The PDK used here is IHP SG13G2 with a modified .lib file: the timing, capacitance and power values were changed, while the .lef, .gds and wire RC files are unchanged. All results below are for the modified .lib, and differ from what the original PDK gives.

### src/rtl/isa_trk_pkg.sv
// Shared types and constants for the ISA pipeline tracker.
// PCs are stored at XLEN_MAX width so one stage type serves every XLEN build.
package isa_trk_pkg;

  localparam int XLEN_MAX = 64;

  localparam logic [XLEN_MAX-1:0] PC_INIT  = XLEN_MAX'(32'h0000_0200);
  localparam logic [31:0]         NOP_INSN = 32'h0000_0013;

  typedef struct packed {
    logic [XLEN_MAX-1:0] pc;
    logic [31:0]         insn;
    logic                valid;
  } stage_t;

  localparam stage_t STAGE_RST = '{pc: PC_INIT, insn: NOP_INSN, valid: 1'b0};

  // Priority: kill > stall > advance. A held stage keeps its own contents,
  // and the stage just behind the stall boundary takes a bubble.
  function automatic stage_t stage_next(input stage_t cur, input stage_t src,
                                        input logic hold, input logic bubble,
                                        input logic killed);
    stage_t n;
    n = hold ? cur : src;
    if (killed || bubble) n.valid = 1'b0;
    return n;
  endfunction

endpackage

### src/rtl/isa_shadow_rf.sv
// Golden shadow register file: 31 x XLEN entries, x0 hard-wired to zero.
// Compiled only with ISA_SHADOW_RF_EN defined; reads return pre-write contents.
`ifdef ISA_SHADOW_RF_EN
module isa_shadow_rf #(
  parameter int XLEN = 32
) (
  input  logic            clk,
  input  logic            rst_n,
  input  logic            we,
  input  logic [4:0]      rd,
  input  logic [XLEN-1:0] wdata,
  input  logic [4:0]      rs1,
  input  logic [4:0]      rs2,
  output logic [XLEN-1:0] rdata1,
  output logic [XLEN-1:0] rdata2
);

  logic [XLEN-1:0] regs [31:1];

  always_ff @(posedge clk or negedge rst_n) begin
    if (!rst_n) begin
      for (int i = 1; i < 32; i++) regs[i] <= '0;
    end else if (we && (rd != 5'd0)) begin
      regs[rd] <= wdata;
    end
  end

  always_comb begin
    rdata1 = (rs1 == 5'd0) ? '0 : regs[rs1];
    rdata2 = (rs2 == 5'd0) ? '0 : regs[rs2];
  end

endmodule
`endif

### src/rtl/isa_pipe_tracker.sv
// Pipeline follower shadowing PC/encoding/valid per stage and emitting retirement records.
// Define ISA_SHADOW_RF_EN to add the golden shadow register file and its rf_*/rs* ports.
module isa_pipe_tracker
  import isa_trk_pkg::*;
#(
  parameter int XLEN   = 32,
  parameter int STAGES = 5,
  parameter int FRONT  = 2,
  parameter int KILL   = 3,
  parameter int SEQ_W  = 16
) (
  input  logic                   clk,
  input  logic                   rst_n,
  input  logic [XLEN-1:0]        if_pc_i,
  input  logic [31:0]            if_insn_i,
  input  logic                   if_bubble_i,
  input  logic                   stall_i,
  input  logic                   flush_i,
  input  logic                   exc_i,
  output logic [STAGES-1:0]      stage_valid_o,
  output logic [STAGES*XLEN-1:0] stage_pc_o,
  output logic                   ret_valid_o,
  output logic [XLEN-1:0]        ret_pc_o,
  output logic [31:0]            ret_insn_o,
  output logic [SEQ_W-1:0]       ret_seq_o
`ifdef ISA_SHADOW_RF_EN
  ,
  input  logic                   rf_we_i,
  input  logic [4:0]             rf_rd_i,
  input  logic [XLEN-1:0]        rf_wdata_i,
  input  logic [4:0]             rs1_i,
  input  logic [4:0]             rs2_i,
  output logic [XLEN-1:0]        rs1_o,
  output logic [XLEN-1:0]        rs2_o
`endif
);

  stage_t st     [STAGES];
  stage_t st_nxt [STAGES];
  stage_t fetch;
  logic   kill;

  assign kill = flush_i | exc_i;

  // Fetch PCs are forced to word alignment on entry.
  always_comb begin
    fetch.pc    = XLEN_MAX'(if_pc_i & ~XLEN'(3));
    fetch.insn  = if_insn_i;
    fetch.valid = ~if_bubble_i;
  end

  always_comb begin
    st_nxt[0] = stage_next(st[0], fetch, stall_i, 1'b0, kill);
    for (int i = 1; i < STAGES; i++) begin
      st_nxt[i] = stage_next(st[i], st[i-1],
                             (i < FRONT) && stall_i,
                             (i == FRONT) && stall_i,
                             (i < KILL) && kill);
    end
  end

  always_ff @(posedge clk or negedge rst_n) begin
    if (!rst_n) begin
      for (int i = 0; i < STAGES; i++) st[i] <= STAGE_RST;
      ret_seq_o <= '0;
    end else begin
      for (int i = 0; i < STAGES; i++) st[i] <= st_nxt[i];
      if (st[STAGES-1].valid) ret_seq_o <= ret_seq_o + SEQ_W'(1);
    end
  end

  always_comb begin
    for (int i = 0; i < STAGES; i++) begin
      stage_valid_o[i]           = st[i].valid;
      stage_pc_o[i*XLEN +: XLEN] = st[i].pc[XLEN-1:0];
    end
    ret_valid_o = st[STAGES-1].valid;
    ret_pc_o    = st[STAGES-1].pc[XLEN-1:0];
    ret_insn_o  = st[STAGES-1].insn;
  end

  // PC bits above XLEN are always zero; fold them away explicitly.
  if (XLEN < XLEN_MAX) begin : g_pc_hi
    logic unused_pc_hi;
    always_comb begin
      unused_pc_hi = 1'b0;
      for (int i = 0; i < STAGES; i++) unused_pc_hi = unused_pc_hi | (|st[i].pc[XLEN_MAX-1:XLEN]);
    end
  end

`ifdef ISA_SHADOW_RF_EN
  isa_shadow_rf #(
    .XLEN (XLEN)
  ) u_shadow_rf (
    .clk    (clk),
    .rst_n  (rst_n),
    .we     (rf_we_i),
    .rd     (rf_rd_i),
    .wdata  (rf_wdata_i),
    .rs1    (rs1_i),
    .rs2    (rs2_i),
    .rdata1 (rs1_o),
    .rdata2 (rs2_o)
  );
`endif

endmodule

### config.mk
export PLATFORM = ihp-sg13g2
export DESIGN_NAME = isa_pipe_tracker
export DESIGN_NICKNAME = d
export VERILOG_FILES = /design/src/rtl/isa_trk_pkg.sv /design/src/rtl/isa_shadow_rf.sv /design/src/rtl/isa_pipe_tracker.sv
export SDC_FILE = /design/constraint.sdc
export NUM_CORES = 1
export LEC_CHECK = 0
export BUFFER_PORTS_ARGS = -buffer_cell sg13g2_buf_2
export CELL_PAD_IN_SITES_DETAIL_PLACEMENT = 1
export CELL_PAD_IN_SITES_GLOBAL_PLACEMENT = 1
export CORE_MARGIN = 20
export CORE_UTILIZATION = 44
export DETAILED_ROUTE_END_ITERATION = 12
export HOLD_SLACK_MARGIN = 0.05
export LIB_FILES = /design/modified/sg13g2_stdcell_typ_1p20V_25C.lib
export PLACE_DENSITY_LB_ADDON = 0.1
export SLEW_MARGIN = 20
export SYNTH_ARGS = -nofsm -noshare
export SYNTH_HDL_FRONTEND = slang
export SYNTH_SLANG_ARGS = --single-unit
### constraint.sdc
create_clock -name clk -period 1.9 [get_ports clk]
set_input_delay 0.38 -clock clk [delete_from_list [all_inputs] [get_ports clk]]
set_output_delay 0.38 -clock clk [all_outputs]
set_load 0.02 [all_outputs]
### ihp-sg13g2_excerpts/config.mk
# Excerpt of ihp-sg13g2/config.mk
# A value set with ?= is a default, which the design's own settings replace.
export DONT_USE_CELLS += \
sg13g2_lgcp_1 \
sg13g2_sighold \
sg13g2_slgcp_1 \
sg13g2_dfrbp_2
export IO_PLACER_V ?= Metal2
export IO_PLACER_H ?= Metal3
export MIN_ROUTING_LAYER    ?= Metal2
export MAX_ROUTING_LAYER    ?= Metal5
### ihp-sg13g2_excerpts/tech.lef
# Excerpt of ihp-sg13g2/lef/sg13g2_tech.lef
LAYER Metal2
  TYPE ROUTING ;
  DIRECTION VERTICAL ;
  PITCH 0.48 ;
  WIDTH 0.20 ;
END Metal2
LAYER Metal3
  TYPE ROUTING ;
  DIRECTION HORIZONTAL ;
  PITCH 0.42 ;
  WIDTH 0.20 ;
END Metal3
LAYER Metal4
  TYPE ROUTING ;
  DIRECTION VERTICAL ;
  PITCH 0.48 ;
  WIDTH 0.20 ;
END Metal4
LAYER Metal5
  TYPE ROUTING ;
  DIRECTION HORIZONTAL ;
  PITCH 0.42 ;
  WIDTH 0.20 ;
END Metal5
# Excerpt of ihp-sg13g2/lef/sg13g2_stdcell.lef
SITE CoreSite
  CLASS CORE ;
  SIZE 0.48 BY 3.78 ;
END CoreSite
### ihp-sg13g2_excerpts/setRC.tcl
# Excerpt of ihp-sg13g2/setRC.tcl
# Resistance in kohm and capacitance in pF, per um of wire. Final timing uses extracted values instead.
set_layer_rc -layer Metal2 -resistance 2.53519E-03 -capacitance 1.69121E-04
set_layer_rc -layer Metal3 -resistance 1.54329E-03 -capacitance 1.82832E-04
set_layer_rc -layer Metal4 -resistance 6.31424E-04 -capacitance 1.66454E-04
set_layer_rc -layer Metal5 -resistance 6.84051E-04 -capacitance 8.57431E-05
set_wire_rc -signal -resistance 2.07259E-03 -capacitance 1.73072E-04
set_wire_rc -clock -resistance 2.48603E-03 -capacitance 1.44812E-04
### ihp-sg13g2_excerpts/modified/cells.lib
/* modified .lib (not the original values) */
/* Excerpt of the modified library that the flow read. Cells: for some kinds of gate, the type with
   the most total area after synthesis of the first run. It also covers part of the worst setup path
   after layout of the first run. Delay tables are given for some arcs of that path, cut to the rows
   and columns near its slews and loads. Where several tables fit an arc's edges, the slowest sets
   its delay; tables that set no delay on this path are left out. Further tables are examples, with
   their first few index points only. Everything else is left out. */
/* /design/modified/sg13g2_stdcell_typ_1p20V_25C.lib (modified) */
library (sg13g2_stdcell_typ_1p20V_25C) {
  delay_model : table_lookup;
  capacitive_load_unit (1,pf);
  leakage_power_unit : "1pW";
  time_unit : "1ns";
  voltage_unit : "1V";
  nom_voltage : 1.2;
  power_lut_template (POWER_7x7ds1) {
    variable_1 : input_transition_time;
    variable_2 : total_output_net_capacitance;
  }
  lu_table_template (TIMING_DELAY_7x7ds1) {
    variable_1 : input_net_transition;
    variable_2 : total_output_net_capacitance;
  }
  power_lut_template (passive_POWER_7x1ds1) {
    variable_1 : input_transition_time;
  }
  cell (sg13g2_a21oi_1) {
    area : 9.072;
    cell_leakage_power : 99.595;
    pin (Y) {
      direction : "output";
      function : "!((A1*A2)+B1)";
      timing () {
        related_pin : "A1";
        timing_sense : negative_unate;
        timing_type : combinational;
        cell_rise (TIMING_DELAY_7x7ds1) {
          index_1 ("0.0186, 0.0966");
          index_2 ("0.001, 0.0234, 0.039");
          values ( \
            "0.0675507, 0.257332, 0.38698", \
            "0.104613, 0.304073, 0.434331" \
          );
        }
      }
    }
    pin (A1) {
      direction : "input";
      capacitance : 0.00355643;
    }
    pin (A2) {
      direction : "input";
      capacitance : 0.0035984;
    }
    pin (B1) {
      direction : "input";
      capacitance : 0.00339638;
    }
  }
  cell (sg13g2_and4_1) {
    area : 14.5152;
    cell_leakage_power : 118.489;
    pin (X) {
      direction : "output";
      function : "(A*B*C*D)";
      timing () {
        related_pin : "A";
        timing_sense : positive_unate;
        timing_type : combinational;
        cell_rise (TIMING_DELAY_7x7ds1) {
          index_1 ("0.0186, 0.0966");
          index_2 ("0.001, 0.0234, 0.039");
          values ( \
            "0.153607, 0.265478, 0.326994", \
            "0.194211, 0.307008, 0.368415" \
          );
        }
      }
    }
    pin (A) {
      direction : "input";
      capacitance : 0.00213279;
    }
    pin (B) {
      direction : "input";
      capacitance : 0.00224621;
    }
    pin (C) {
      direction : "input";
      capacitance : 0.00224207;
    }
    pin (D) {
      direction : "input";
      capacitance : 0.00224924;
    }
  }
  cell (sg13g2_buf_1) {
    area : 7.2576;
    cell_leakage_power : 70.6029;
    pin (X) {
      direction : "output";
      function : "A";
      timing () {
        related_pin : "A";
        timing_sense : positive_unate;
        timing_type : combinational;
        cell_fall (TIMING_DELAY_7x7ds1) {
          index_1 ("0.0966, 0.174");
          index_2 ("0.001, 0.0234, 0.039, 0.0648");
          values ( \
            "0.0863361, 0.143557, 0.178856, 0.23687", \
            "0.106475, 0.165099, 0.200507, 0.258676" \
          );
        }
      }
      internal_power () {
        related_pin : "A";
        rise_power (POWER_7x7ds1) {
          index_1 ("0.0186, 0.0966, 0.174");
          index_2 ("0.001, 0.0234");
          values ( \
            "0.00525727, 0.00563447", \
            "0.00500761, 0.00531678", \
            "0.00504256, 0.00526936" \
          );
        }
      }
    }
    pin (A) {
      direction : "input";
      capacitance : 0.0027387;
    }
  }
  cell (sg13g2_dfrbpq_1) {
    area : 48.9888;
    cell_leakage_power : 336.941;
    pin (Q) {
      direction : "output";
      function : "IQ";
      timing () {
        related_pin : "CLK";
        timing_sense : non_unate;
        timing_type : rising_edge;
        cell_rise (TIMING_DELAY_7x7ds1) {
          index_1 ("0.0186, 0.0966");
          index_2 ("0.0234, 0.039, 0.0648");
          values ( \
            "0.288023, 0.344334, 0.437765", \
            "0.337613, 0.394074, 0.48704" \
          );
        }
      }
    }
    pin (CLK) {
      direction : "input";
      capacitance : 0.00268659;
      internal_power () {
        rise_power (passive_POWER_7x1ds1) {
          index_1 ("0.0186, 0.0966");
          values ( \
            "0.0117096, 0.0113001" \
          );
        }
      }
    }
    pin (D) {
      direction : "input";
      capacitance : 0.00137703;
    }
    pin (RESET_B) {
      direction : "input";
      capacitance : 0.00493406;
    }
    ff (IQ,IQN) {
      clear : "RESET_B'";
      clocked_on : "CLK";
      next_state : "D";
    }
  }
  cell (sg13g2_inv_1) {
    area : 5.4432;
    cell_leakage_power : 69.9336;
    pin (Y) {
      direction : "output";
      function : "!(A)";
      timing () {
        related_pin : "A";
        timing_sense : negative_unate;
        timing_type : combinational;
        cell_rise (TIMING_DELAY_7x7ds1) {
          index_1 ("0.0186, 0.0966");
          index_2 ("0.001, 0.0234, 0.039");
          values ( \
            "0.0281736, 0.116309, 0.175548", \
            "0.0545718, 0.174509, 0.236109" \
          );
        }
      }
    }
    pin (A) {
      direction : "input";
      capacitance : 0.0028101;
    }
  }
  cell (sg13g2_mux2_1) {
    area : 18.144;
    cell_leakage_power : 248.802;
    pin (X) {
      direction : "output";
      function : "(!S*A0)+(S*A1)";
      timing () {
        related_pin : "A0";
        timing_sense : positive_unate;
        timing_type : combinational;
        cell_rise (TIMING_DELAY_7x7ds1) {
          index_1 ("0.0186, 0.0966");
          index_2 ("0.001, 0.0234, 0.039");
          values ( \
            "0.122865, 0.232691, 0.301725", \
            "0.178094, 0.288438, 0.357622" \
          );
        }
      }
      internal_power () {
        related_pin : "S";
        rise_power (POWER_7x7ds1) {
          index_1 ("0.0186, 0.0966, 0.174");
          index_2 ("0.001, 0.0234");
          values ( \
            "0.00707988, 0.00737675", \
            "0.00700864, 0.00729045", \
            "0.0069843, 0.00721089" \
          );
        }
      }
    }
    pin (A0) {
      direction : "input";
      capacitance : 0.00289177;
    }
    pin (A1) {
      direction : "input";
      capacitance : 0.00299999;
    }
    pin (S) {
      direction : "input";
      capacitance : 0.00525232;
    }
  }
  cell (sg13g2_nand2_1) {
    area : 7.2576;
    cell_leakage_power : 104.807;
    pin (Y) {
      direction : "output";
      function : "!(A*B)";
    }
    pin (A) {
      direction : "input";
      capacitance : 0.00334768;
    }
    pin (B) {
      direction : "input";
      capacitance : 0.00345462;
    }
  }
  cell (sg13g2_nand4_1) {
    area : 10.8864;
    pin (Y) {
      direction : "output";
      function : "!(A*B*C*D)";
      timing () {
        related_pin : "D";
        timing_sense : negative_unate;
        timing_type : combinational;
        cell_fall (TIMING_DELAY_7x7ds1) {
          index_1 ("0.174, 0.3294, 0.6408");
          index_2 ("0.001, 0.0234");
          values ( \
            "0.17963, 0.445079", \
            "0.216536, 0.502701", \
            "0.26644, 0.599775" \
          );
        }
      }
    }
    pin (A) {
      direction : "input";
      capacitance : 0.00333039;
    }
    pin (B) {
      direction : "input";
      capacitance : 0.00349199;
    }
    pin (C) {
      direction : "input";
      capacitance : 0.00351372;
    }
    pin (D) {
      direction : "input";
      capacitance : 0.00347923;
    }
  }
  cell (sg13g2_nor4_1) {
    area : 10.8864;
    cell_leakage_power : 112.731;
    pin (Y) {
      direction : "output";
      function : "!(A+B+C+D)";
      timing () {
        related_pin : "B";
        timing_sense : negative_unate;
        timing_type : combinational;
        cell_rise (TIMING_DELAY_7x7ds1) {
          index_1 ("0.0186, 0.0966, 0.174");
          index_2 ("0.001, 0.0234");
          values ( \
            "0.183105, 0.623396", \
            "0.224458, 0.666777", \
            "0.252112, 0.701433" \
          );
        }
      }
    }
    pin (A) {
      direction : "input";
      capacitance : 0.00355423;
    }
    pin (B) {
      direction : "input";
      capacitance : 0.00357357;
    }
    pin (C) {
      direction : "input";
      capacitance : 0.00353707;
    }
    pin (D) {
      direction : "input";
      capacitance : 0.00337078;
    }
  }
  cell (sg13g2_o21ai_1) {
    area : 9.072;
    cell_leakage_power : 126.64;
    pin (Y) {
      direction : "output";
      function : "!((A1+A2)*B1)";
      timing () {
        related_pin : "A1";
        timing_sense : negative_unate;
        timing_type : combinational;
        cell_rise (TIMING_DELAY_7x7ds1) {
          index_1 ("0.0186, 0.0966");
          index_2 ("0.001, 0.0234");
          values ( \
            "0.0721888, 0.241517", \
            "0.102976, 0.276515" \
          );
        }
      }
    }
    pin (A1) {
      direction : "input";
      capacitance : 0.003911;
    }
    pin (A2) {
      direction : "input";
      capacitance : 0.0038751;
    }
    pin (B1) {
      direction : "input";
      capacitance : 0.00372317;
    }
  }
  cell (sg13g2_tielo) {
    area : 7.2576;
    cell_leakage_power : 70.5746;
    pin (L_LO) {
      direction : "output";
      function : "0";
    }
  }
  cell (sg13g2_xnor2_1) {
    area : 14.5152;
    cell_leakage_power : 257.092;
    pin (Y) {
      direction : "output";
      function : "!(A^B)";
    }
    pin (A) {
      direction : "input";
      capacitance : 0.00579044;
    }
    pin (B) {
      direction : "input";
      capacitance : 0.00524096;
    }
  }
  cell (sg13g2_xor2_1) {
    area : 14.5152;
    pin (X) {
      direction : "output";
      function : "(A^B)";
      timing () {
        related_pin : "B";
        timing_sense : positive_unate;
        timing_type : combinational;
        when : "!A";
        cell_rise (TIMING_DELAY_7x7ds1) {
          index_1 ("0.174, 0.3294");
          index_2 ("0.001, 0.0234");
          values ( \
            "0.210322, 0.426037", \
            "0.262192, 0.478436" \
          );
        }
      }
    }
    pin (A) {
      direction : "input";
      capacitance : 0.00591763;
    }
    pin (B) {
      direction : "input";
      capacitance : 0.00528968;
    }
  }
}
# results with the modified .lib
The excerpt's cells in the synthesized netlist of the first run
- cells by type (library cell ; number ; total area (um^2)):
    dfrbpq_1 ; 331 ; 16215.3
    mux2_1 ; 119 ; 2159.1
    buf_1 ; 246 ; 1785.4
    xnor2_1 ; 8 ; 116.1
    xor2_1 ; 8 ; 116.1
    nor4_1 ; 7 ; 76.2
    inv_1 ; 12 ; 65.3
    nand2_1 ; 8 ; 58.1
    nand4_1 ; 4 ; 43.5
    o21ai_1 ; 4 ; 36.3
    a21oi_1 ; 3 ; 27.2
    and4_1 ; 1 ; 14.5
    tielo ; 1 ; 7.3
    other types (4) ; 13 ; 114.3
    all cells ; 765 ; 20834.8

Cell delays on the worst setup path of the routed design of the first run
Loads are pin plus wire capacitance. Wire resistance can move a delay away from a plain table lookup.
- path kind: reg2reg
- launch clock arrival: 0.3406 ns
- arc by arc (library cell ; timing arc ; edge in and out ; wire delay to the input (ns) ; input slew (ns) ; fanout ; load capacitance (pF) ; cell delay (ns) ; arrival at the output (ns)):
    dfrbpq_1 ; CLK -> Q ; rise -> rise ; 0.0000 ; 0.0254 ; 7 ; 0.0339 ; 0.3301 ; 0.6707
    nand4_1 ; D -> Y ; rise -> fall ; 0.0004 ; 0.1856 ; 1 ; 0.0032 ; 0.2092 ; 0.8803
    buf_1 ; A -> X ; fall -> fall ; 0.0000 ; 0.1299 ; 7 ; 0.0363 ; 0.1817 ; 1.0620
    buf_2 ; A -> X ; fall -> fall ; 0.0005 ; 0.1194 ; 5 ; 0.0231 ; 0.1361 ; 1.1986
    nor4_1 ; B -> Y ; fall -> rise ; 0.0003 ; 0.0499 ; 1 ; 0.0073 ; 0.3229 ; 1.5218
    xor2_1 ; B -> X ; rise -> rise ; 0.0001 ; 0.3099 ; 1 ; 0.0031 ; 0.2760 ; 1.7978
- arrival time: 1.7979 ns
- required time: 2.0521 ns
- path slack: 0.2542 ns

# results with the modified .lib
==> impl_metrics.ini, run 1 <==
[logic_synthesis]
synthCells = 765
synthTopCellsByArea = dfrbpq_1 (78%), mux2_1 (10%), buf_1 (8.6%)
synthTopCellsByCount = dfrbpq_1 (331), buf_1 (246), mux2_1 (119)
yosysMostFrequentCell = dfrbpq_1
ys_seq_area_share_pct = 77.8
syn_area_per_cell_um2 = 27.2
synth_area_um2 = 20800
synth_largest_area_cell = dfrbpq_1
post-synth-top-area-fraction_pct = 77.8
ys_seq_elements = 331
yosys.cell_types.count = 17
yosys_warnings = 1
synthFlopType = dfrbpq_1

[floorplanning]
die_h_um = 258
die_w_um = 258
die_area_um2 = 66400
core-area_um2 = 46000
initial_core_util_pct = 45.3
num_tap_cells = 0
rows = 56
pin_count = 316

[critical_path]
worst-r2r-setup-slack_ns = 0.25
critPathCaptureType = register
cp_data_required_time_ns = 2.05
startpoint_type = register
cp.arrival_ns = 1.80
crit_fanout = 7
path_class = register to register

[clock_network]
ctsResizeCount = 0
cts-root-buf = buf_8
cts_tree = built
cts_max_path_buffers = 3
clkSinkCount = 331
htreeDepth = 3
numCtsBuffers = 51
clk_pin_slew_ns = 0.03
hold_buffers = 0
cts_setup_buffers = 0
clk_latency_ns = 0.34

[placed_design]
io_buffers = 301
gp_congestion = 0.518
placed_cells = 933
place_area_um2 = 22700
dpl.hpwl_mm = 27.9
place_ws_ns = 0.270

[sta]
slew-limit-headroom_pct = 85.6
worst_slack_ns = 0.254
fin_crit_ns = 1.65
tns_ns = 0
finalHoldViolations = 0
maxSlewViolCount = 0
grt_setup_unrepaired = false
worst_pin_slew_ns = 0.360
clock-skew-final_ns = 0.0109
fmax_mhz = 608
period_share_pct = 86.6
drv_fanout = 0
setup_viol = 0

[routing]
wl_mm = 35.3
via_per_inst = 5.72
detail-route-antenna-nets = 0
firstDrtPassIters = 4
drc = 0
wl_per_cell_um = 35.6
drtIter0Drc = 208
num_vias = 5672

[global_routing]
first_global_vias = 6457
antenna_found_initial = 0
gr-total-overflow = 0
grt_use_total_pct = 6.81
grt_pass1_wl_mm = 51.2
grt_max_degree = 9

[finish]
synthToLayoutAreaGrowth_pct = 20.7
fin_cells = 991
final_core_util_pct = 54.6
fillers = 2526
final_area_um2 = 25100
diodes = 0
nets = 1056
layout-drive-gt1-share_pct = 38.1

[job]
cap_violations = 0

[power]
p_leak_uw = 1.59
ir_drop_mv = 9.83
p_per_area_nw_per_um2 = 726

[hold_path]
hold_class = input pin to register

[status]
status = complete, no violations
[critical path, cell delays in order (launching register included)]
cell,delay (ns)
dfrbpq_1,0.33
nand4_1,0.21
buf_1,0.18
buf_2,0.14
nor4_1,0.32
xor2_1,0.28
[routing by layer]
layer / vias to the layer above / global-route usage, % / routed length [um]
Metal1: 3009 / - / -
Metal2: 2649 / 17.1 / 19500
Metal3: 14 / 10.8 / 15600
Metal4: 0 / 0 / 179
Metal5: - / 0 / 0
[sequential cells by signal, indices dropped and copies added (netlist names)]
signal / flops
st: 128
stage_pc_o: 120
ret_insn_o: 32
ret_pc_o: 30
ret_seq_o: 16
stage_valid_o: 4
ret_valid_o: 1
[cell families after synthesis]
| logic type | synth area share [%] |
|---|---|
| muxes | 10.4 |
| AOI/OAI and AO/OA | 0.305 |
| xor gates and xnor gates | 1.11 |
| other | 0.0348 |
| DFF | 77.8 |
| buffers and inverters | 8.88 |
| and+or+nand+nor | 1.47 |
[stage by stage]
step / power, uW / hold WS [ns]
finish: 18300 / 0.204
global route: 18700 / 0.170
CTS: 18400 / 0.178
detailed placement: 12600 / 0.242
global placement: 12600 / 0.241
floorplan: 12000 / 0.240
[power by group]
group          switching [uW]  total [uW]  internal (uW)
Sequential                252       11200          11000
Clock                    2060        5740           3670
Combinational             777        1270            497
Total                    3090       18300          15200
[layout by cell type (no fill, tap or decap), types with 2 or more instances in the layout]
cell / n
buf_4: 2
dfrbpq_1: 331
mux2_1: 119
inv_1: 12
xor2_1: 8
nor2_1: 2
buf_2: 311
buf_1: 83
buf_8: 16
a21oi_1: 3
nor3_1: 5
nor4_1: 7
nor2b_1: 2
o21ai_1: 4
tielo: 12
nand4_1: 4
buf_16: 48
nand3_1: 4
xnor2_1: 8
nand2_1: 8
[final timing paths]
kind	from	end	cells past startpoint
worst max register to register	ret_valid_o$_DFF_PN0_	ret_seq_o[9]$_DFFE_PN0P_	5
worst max-delay path	ret_valid_o$_DFF_PN0_	ret_seq_o[9]$_DFFE_PN0P_	5
max in group asynchronous	rst_n	st[217]$_DFF_PN0_	5
min in group asynchronous	rst_n	stage_pc_o[39]$_DFFE_PN0N_	2
worst min register to register	st[102]$_DFF_PN1_	ret_insn_o[4]$_DFF_PN1_	0
worst min-delay path	if_insn_i[4]	st[393]$_DFFE_PN1N_	2
[layout make-up]
class	count	area [um2]	share of cell area (%)
Tie cell	12	87.1	0.346
Clock inverter	1	10.9	0.0433
Sequential cell	331	16200	64.5
Inverter	12	65.3	0.260
Multi-Input combinational cell	175	2760	11.0
Clock buffer	57	2390	9.50
Timing Repair Buffer	403	3620	14.4
Note: power is estimated with default switching activity, not from simulation.
==> run 2, diff against run 1 <==
CORE_UTILIZATION = 35   (was 44)
# results with the modified .lib
==> impl_metrics.ini, run 2 (same netlist as run 1, synthesis figures left out) <==
[global_routing]
grt_max_degree = 9
gr-total-overflow = 0
antenna_found_initial = 0
first_global_vias = 6509
grt_pass1_wl_mm = 54.0
grtUsagemetal2_pct = 15.0
grt.busiest_layer = Metal2
grt_use_total_pct = 5.92
grtUsagemetal3_pct = 9.25
metal4_usage_pct = 0

[sta]
maxSlewViolCount = 0
drv_fanout = 0
setup_viol = 0
tns_ns = 0
period_share_pct = 87.6
finalHoldViolations = 0
fmax_mhz = 601
grt_setup_unrepaired = false
clock-skew-final_ns = 0.0106
slew-limit-headroom_pct = 84.9
worst_pin_slew_ns = 0.378
fin_crit_ns = 1.66

[critical_path]
regToRegStartpoint = ret_valid_o$_DFF_PN0_
path_class = register to register
crit_buf_inv = 1
crit_family = simple AND/OR/NAND/NOR gates
r2r_cells = 4
critPathCaptureType = register
crit_start = ret_valid_o$_DFF_PN0_
cp.depth = 4
crit_fanout = 7
critPathMaxStageDelay_ns = 0.39
rr_endpoint = ret_seq_o[9]$_DFFE_PN0P_
cp_data_required_time_ns = 2.04
startpoint_type = register
cp.arrival_ns = 1.80
slowest_stage = nor4_1
crit_path_cell_trace = nand4_1, buf_1, nor4_1, xor2_1
worst-r2r-setup-slack_ns = 0.24
crit_end = ret_seq_o[9]$_DFFE_PN0P_

[status]
status = complete, no violations

[clock_network]
clk_pin_slew_ns = 0.03
cts_tree = built
cts-root-buf = buf_8
cts_max_path_buffers = 3
clk_latency_ns = 0.34
htreeDepth = 3
clkSinkCount = 331
ctsResizeCount = 0
numCtsBuffers = 51
hold_buffers = 0
cts_setup_buffers = 0

[hold_path]
hold_class = input pin to register
hold_depth = 2

[floorplanning]
rows = 63
core-area_um2 = 58000
die_h_um = 284
initial_core_util_pct = 36.0
die_area_um2 = 80600
die_w_um = 284
pin_count = 316
num_tap_cells = 0

[power]
switching_share_pct = 17.2
p_seq_share_pct = 61.4
clkPwrFrac_pct = 31.6
p_leak_uw = 2.49
p_per_area_nw_per_um2 = 728
ir_drop_mv = 6.87
power_switching_uw = 3140
p_int_uw = 15200
combinationalPowerShare_pct = 7.0

[finish]
final-seq-area_um2 = 16200
final_common_cell = dfrbpq_1
multi_input_area_um2 = 2760
final_cell_mix = dfrbpq_1 (331), buf_2 (319), mux2_1 (119), buf_1 (80), buf_16 (48)
final_area_um2 = 25200
synthToLayoutAreaGrowth_pct = 20.8
largest_reg_flops = 128
layout-drive-gt1-share_pct = 38.6
final_core_util_pct = 43.4
fillers = 3461
diodes = 0
nets = 1059
regMostFlops = st

[placed_design]
place_area_um2 = 22800
dpl.hpwl_mm = 28.8
io_buffers = 301
gp_congestion = 0.566

[routing]
wl_mm = 37.0
wl_per_cell_um = 37.3
drc = 0
via_per_inst = 5.72
detail-route-antenna-nets = 0
num_vias = 5684
firstDrtPassIters = 4
drtIter0Drc = 158

[job]
cap_violations = 0
[run 2: cell count changes in the layout (fill, tap and decap cells not counted)]
| cell | change |
|---|---|
| buf_1 | -3 |
| buf_2 | +8 |
| buf_4 | -1 |
| buf_8 | -1 |
[run 2: per-layer routing]
layer	vias up	wire length (um)
Metal3	13	16400
Metal4	0	86
Metal5	-	0
Metal1	3009	-
Metal2	2662	20600
[run 2: worst min path at each step]
stage / from / endpoint / slack [ns]
2_1_floorplan: st[98]$_DFF_PN1_ / ret_insn_o[0]$_DFF_PN1_ / 0.24
3_3_place_gp: st[205]$_DFF_PN0_ / st[108]$_DFF_PN0_ / 0.24
3_5_place_dp: st[114]$_DFF_PN0_ / ret_insn_o[16]$_DFF_PN0_ / 0.24
4_1_cts: if_insn_i[0] / st[389]$_DFFE_PN1N_ / 0.17
5_1_grt: if_insn_i[0] / st[389]$_DFFE_PN1N_ / 0.17
6_report: if_insn_i[0] / st[389]$_DFFE_PN1N_ / 0.21
[run 2: final cells by class]
type / instances / share of cell area [%]
Multi-Input combinational cell: 175 / 11.0
Sequential cell: 331 / 64.4
Inverter: 12 / 0.260
Clock inverter: 1 / 0.0433
Timing Repair Buffer: 406 / 14.4
Tie cell: 12 / 0.346
Clock buffer: 57 / 9.50
[run 2: stage by stage]
stage	worst slack [ns]	power (uW)	cells	hold WS (ns)
3_3_place_gp	0.279	12600	934	0.241
3_5_place_dp	0.181	12600	936	0.242
2_1_floorplan	0.327	12000	776	0.240
5_1_grt	0.0773	18800	994	0.172
6_report	0.235	18300	994	0.207
4_1_cts	0.200	18500	994	0.170
[run 2: worst register-to-register path: stages, from the launching register on]
cell,delay [ns]
dfrbpq_1,0.33
nand4_1,0.23
buf_1,0.19
nor4_1,0.39
xor2_1,0.32
[run 2: power groups by stage]
stage / clock [uW] / sequential (uW) / combinational (uW)
after floorplan: 0 / 11200 / 822
after global placement: 0 / 11300 / 1310
after detailed placement: 0 / 11300 / 1310
after CTS: 5900 / 11300 / 1320
after global routing: 6140 / 11300 / 1380
final: 5780 / 11200 / 1280
==> run 3, diff against run 2 <==
RECOVER_POWER = 50   (was not set)
# results with the modified .lib
==> impl_metrics.ini, run 3 (same netlist as run 1, synthesis figures left out) <==
[status]
status = complete, no violations

[floorplanning]
die_h_um = 284
core-area_um2 = 58000
pin_count = 316
die_area_um2 = 80600
num_tap_cells = 0
die_w_um = 284
rows = 63
initial_core_util_pct = 36.0

[finish]
fillers = 3466
final_common_cell = dfrbpq_1
final_area_um2 = 25100
regMostFlops = st
final_cell_mix = dfrbpq_1 (331), buf_2 (305), mux2_1 (119), buf_1 (98), buf_16 (48)
multi_input_area_um2 = 2760
synthToLayoutAreaGrowth_pct = 20.4
fin_cells = 994
layout-drive-gt1-share_pct = 36.8
final-seq-area_um2 = 16200
nets = 1059
final_core_util_pct = 43.3
largest_reg_flops = 128
diodes = 0

[global_routing]
grt.busiest_layer = Metal2
antenna_found_initial = 0
grt_use_total_pct = 5.92
grtUsagemetal3_pct = 9.25
first_global_vias = 6509
grt_max_degree = 9
grt_pass1_wl_mm = 54.0
grtUsagemetal2_pct = 15.0
metal4_usage_pct = 0
gr-total-overflow = 0

[placed_design]
io_buffers = 301
dpl.hpwl_mm = 28.8
gp_congestion = 0.566
place_area_um2 = 22800
placed_cells = 936

[critical_path]
crit_fanout = 7
path_class = register to register
critPathCaptureType = register
crit_start = ret_valid_o$_DFF_PN0_
cp_data_required_time_ns = 2.04
regToRegStartpoint = ret_valid_o$_DFF_PN0_
r2r_cells = 4
cp.arrival_ns = 1.81
worst-r2r-setup-slack_ns = 0.23
rr_endpoint = ret_seq_o[9]$_DFFE_PN0P_
startpoint_type = register
crit_end = ret_seq_o[9]$_DFFE_PN0P_

[sta]
worst_pin_slew_ns = 0.379
maxSlewViolCount = 0
grt_setup_unrepaired = false
setup_viol = 0
tns_ns = 0
fin_crit_ns = 1.67
drv_fanout = 0
period_share_pct = 87.8
hold_slack_ns = 0.206
slew-limit-headroom_pct = 84.9
clock-skew-final_ns = 0.0106
finalHoldViolations = 0
fmax_mhz = 600

[hold_path]
hold_class = input pin to register
hold_start = if_insn_i[0]

[clock_network]
cts_max_path_buffers = 3
cts_setup_buffers = 0
numCtsBuffers = 51
cts_tree = built
clkSinkCount = 331
hold_buffers = 0
cts-root-buf = buf_8
ctsResizeCount = 0
clk_pin_slew_ns = 0.03
htreeDepth = 3
clk_latency_ns = 0.34

[power]
p_leak_uw = 2.50
clkPwrFrac_pct = 31.6
power_switching_uw = 3140
p_int_uw = 15200
p_per_area_nw_per_um2 = 730
combinationalPowerShare_pct = 7.0
switching_share_pct = 17.2
p_seq_share_pct = 61.4
ir_drop_mv = 6.90

[routing]
drtIter0Drc = 162
dr_wl_metal4_um = 9
detail-route-antenna-nets = 0
drc = 0
via_per_inst = 5.73
firstDrtPassIters = 4
num_vias = 5700
wl_metal2_mm = 20.6
wl_per_cell_um = 37.3
wl_metal3_mm = 16.4
wl_mm = 37.0

[job]
cap_violations = 0
[run 3: through the flow]
stage | total power, uW | worst slack [ns]
5_1_grt | 18800 | 0.0773
3_3_place_gp | 12600 | 0.279
3_5_place_dp | 12600 | 0.181
2_1_floorplan | 12000 | 0.327
4_1_cts | 18500 | 0.200
6_report | 18300 | 0.232
[run 3: critical path: stages (launching register included)]
cell,delay [ns]
dfrbpq_1,0.33
nand4_1,0.23
buf_1,0.19
nor4_1,0.39
xor2_1,0.32
[run 3: how the worst min path moves through the flow]
stage,slack (ns),cells past startpoint,endpoint
floorplan,0.24,0,ret_insn_o[0]$_DFF_PN1_
global placement,0.24,0,st[108]$_DFF_PN0_
detailed placement,0.24,0,ret_insn_o[16]$_DFF_PN0_
CTS,0.17,2,st[389]$_DFFE_PN1N_
global route,0.17,2,st[389]$_DFFE_PN1N_
finish,0.21,2,st[389]$_DFFE_PN1N_
[run 3: area by class of cell]
| type | instances | area share (%) |
|---|---|---|
| Clock inverter | 1 | 0.0434 |
| Multi-Input combinational cell | 175 | 11.0 |
| Sequential cell | 331 | 64.7 |
| Timing Repair Buffer | 406 | 14.2 |
| Clock buffer | 57 | 9.53 |
| Tie cell | 12 | 0.347 |
| Inverter | 12 | 0.260 |
[run 3: metal layers]
layer | part of all wire [%] | up-vias
Metal5 | 0 | -
Metal4 | 0.024 | 0
Metal3 | 44 | 6
Metal2 | 56 | 2682
Metal1 | - | 3012
[run 3: power by group through the flow]
stage               sequential [uW]  combinational [uW]  clock, uW
finish                        11200                1270       5780
global route                  11300                1370       6140
CTS                           11300                1320       5900
detailed placement            11300                1310          0
global placement              11300                1310          0
floorplan                     11200                 822          0
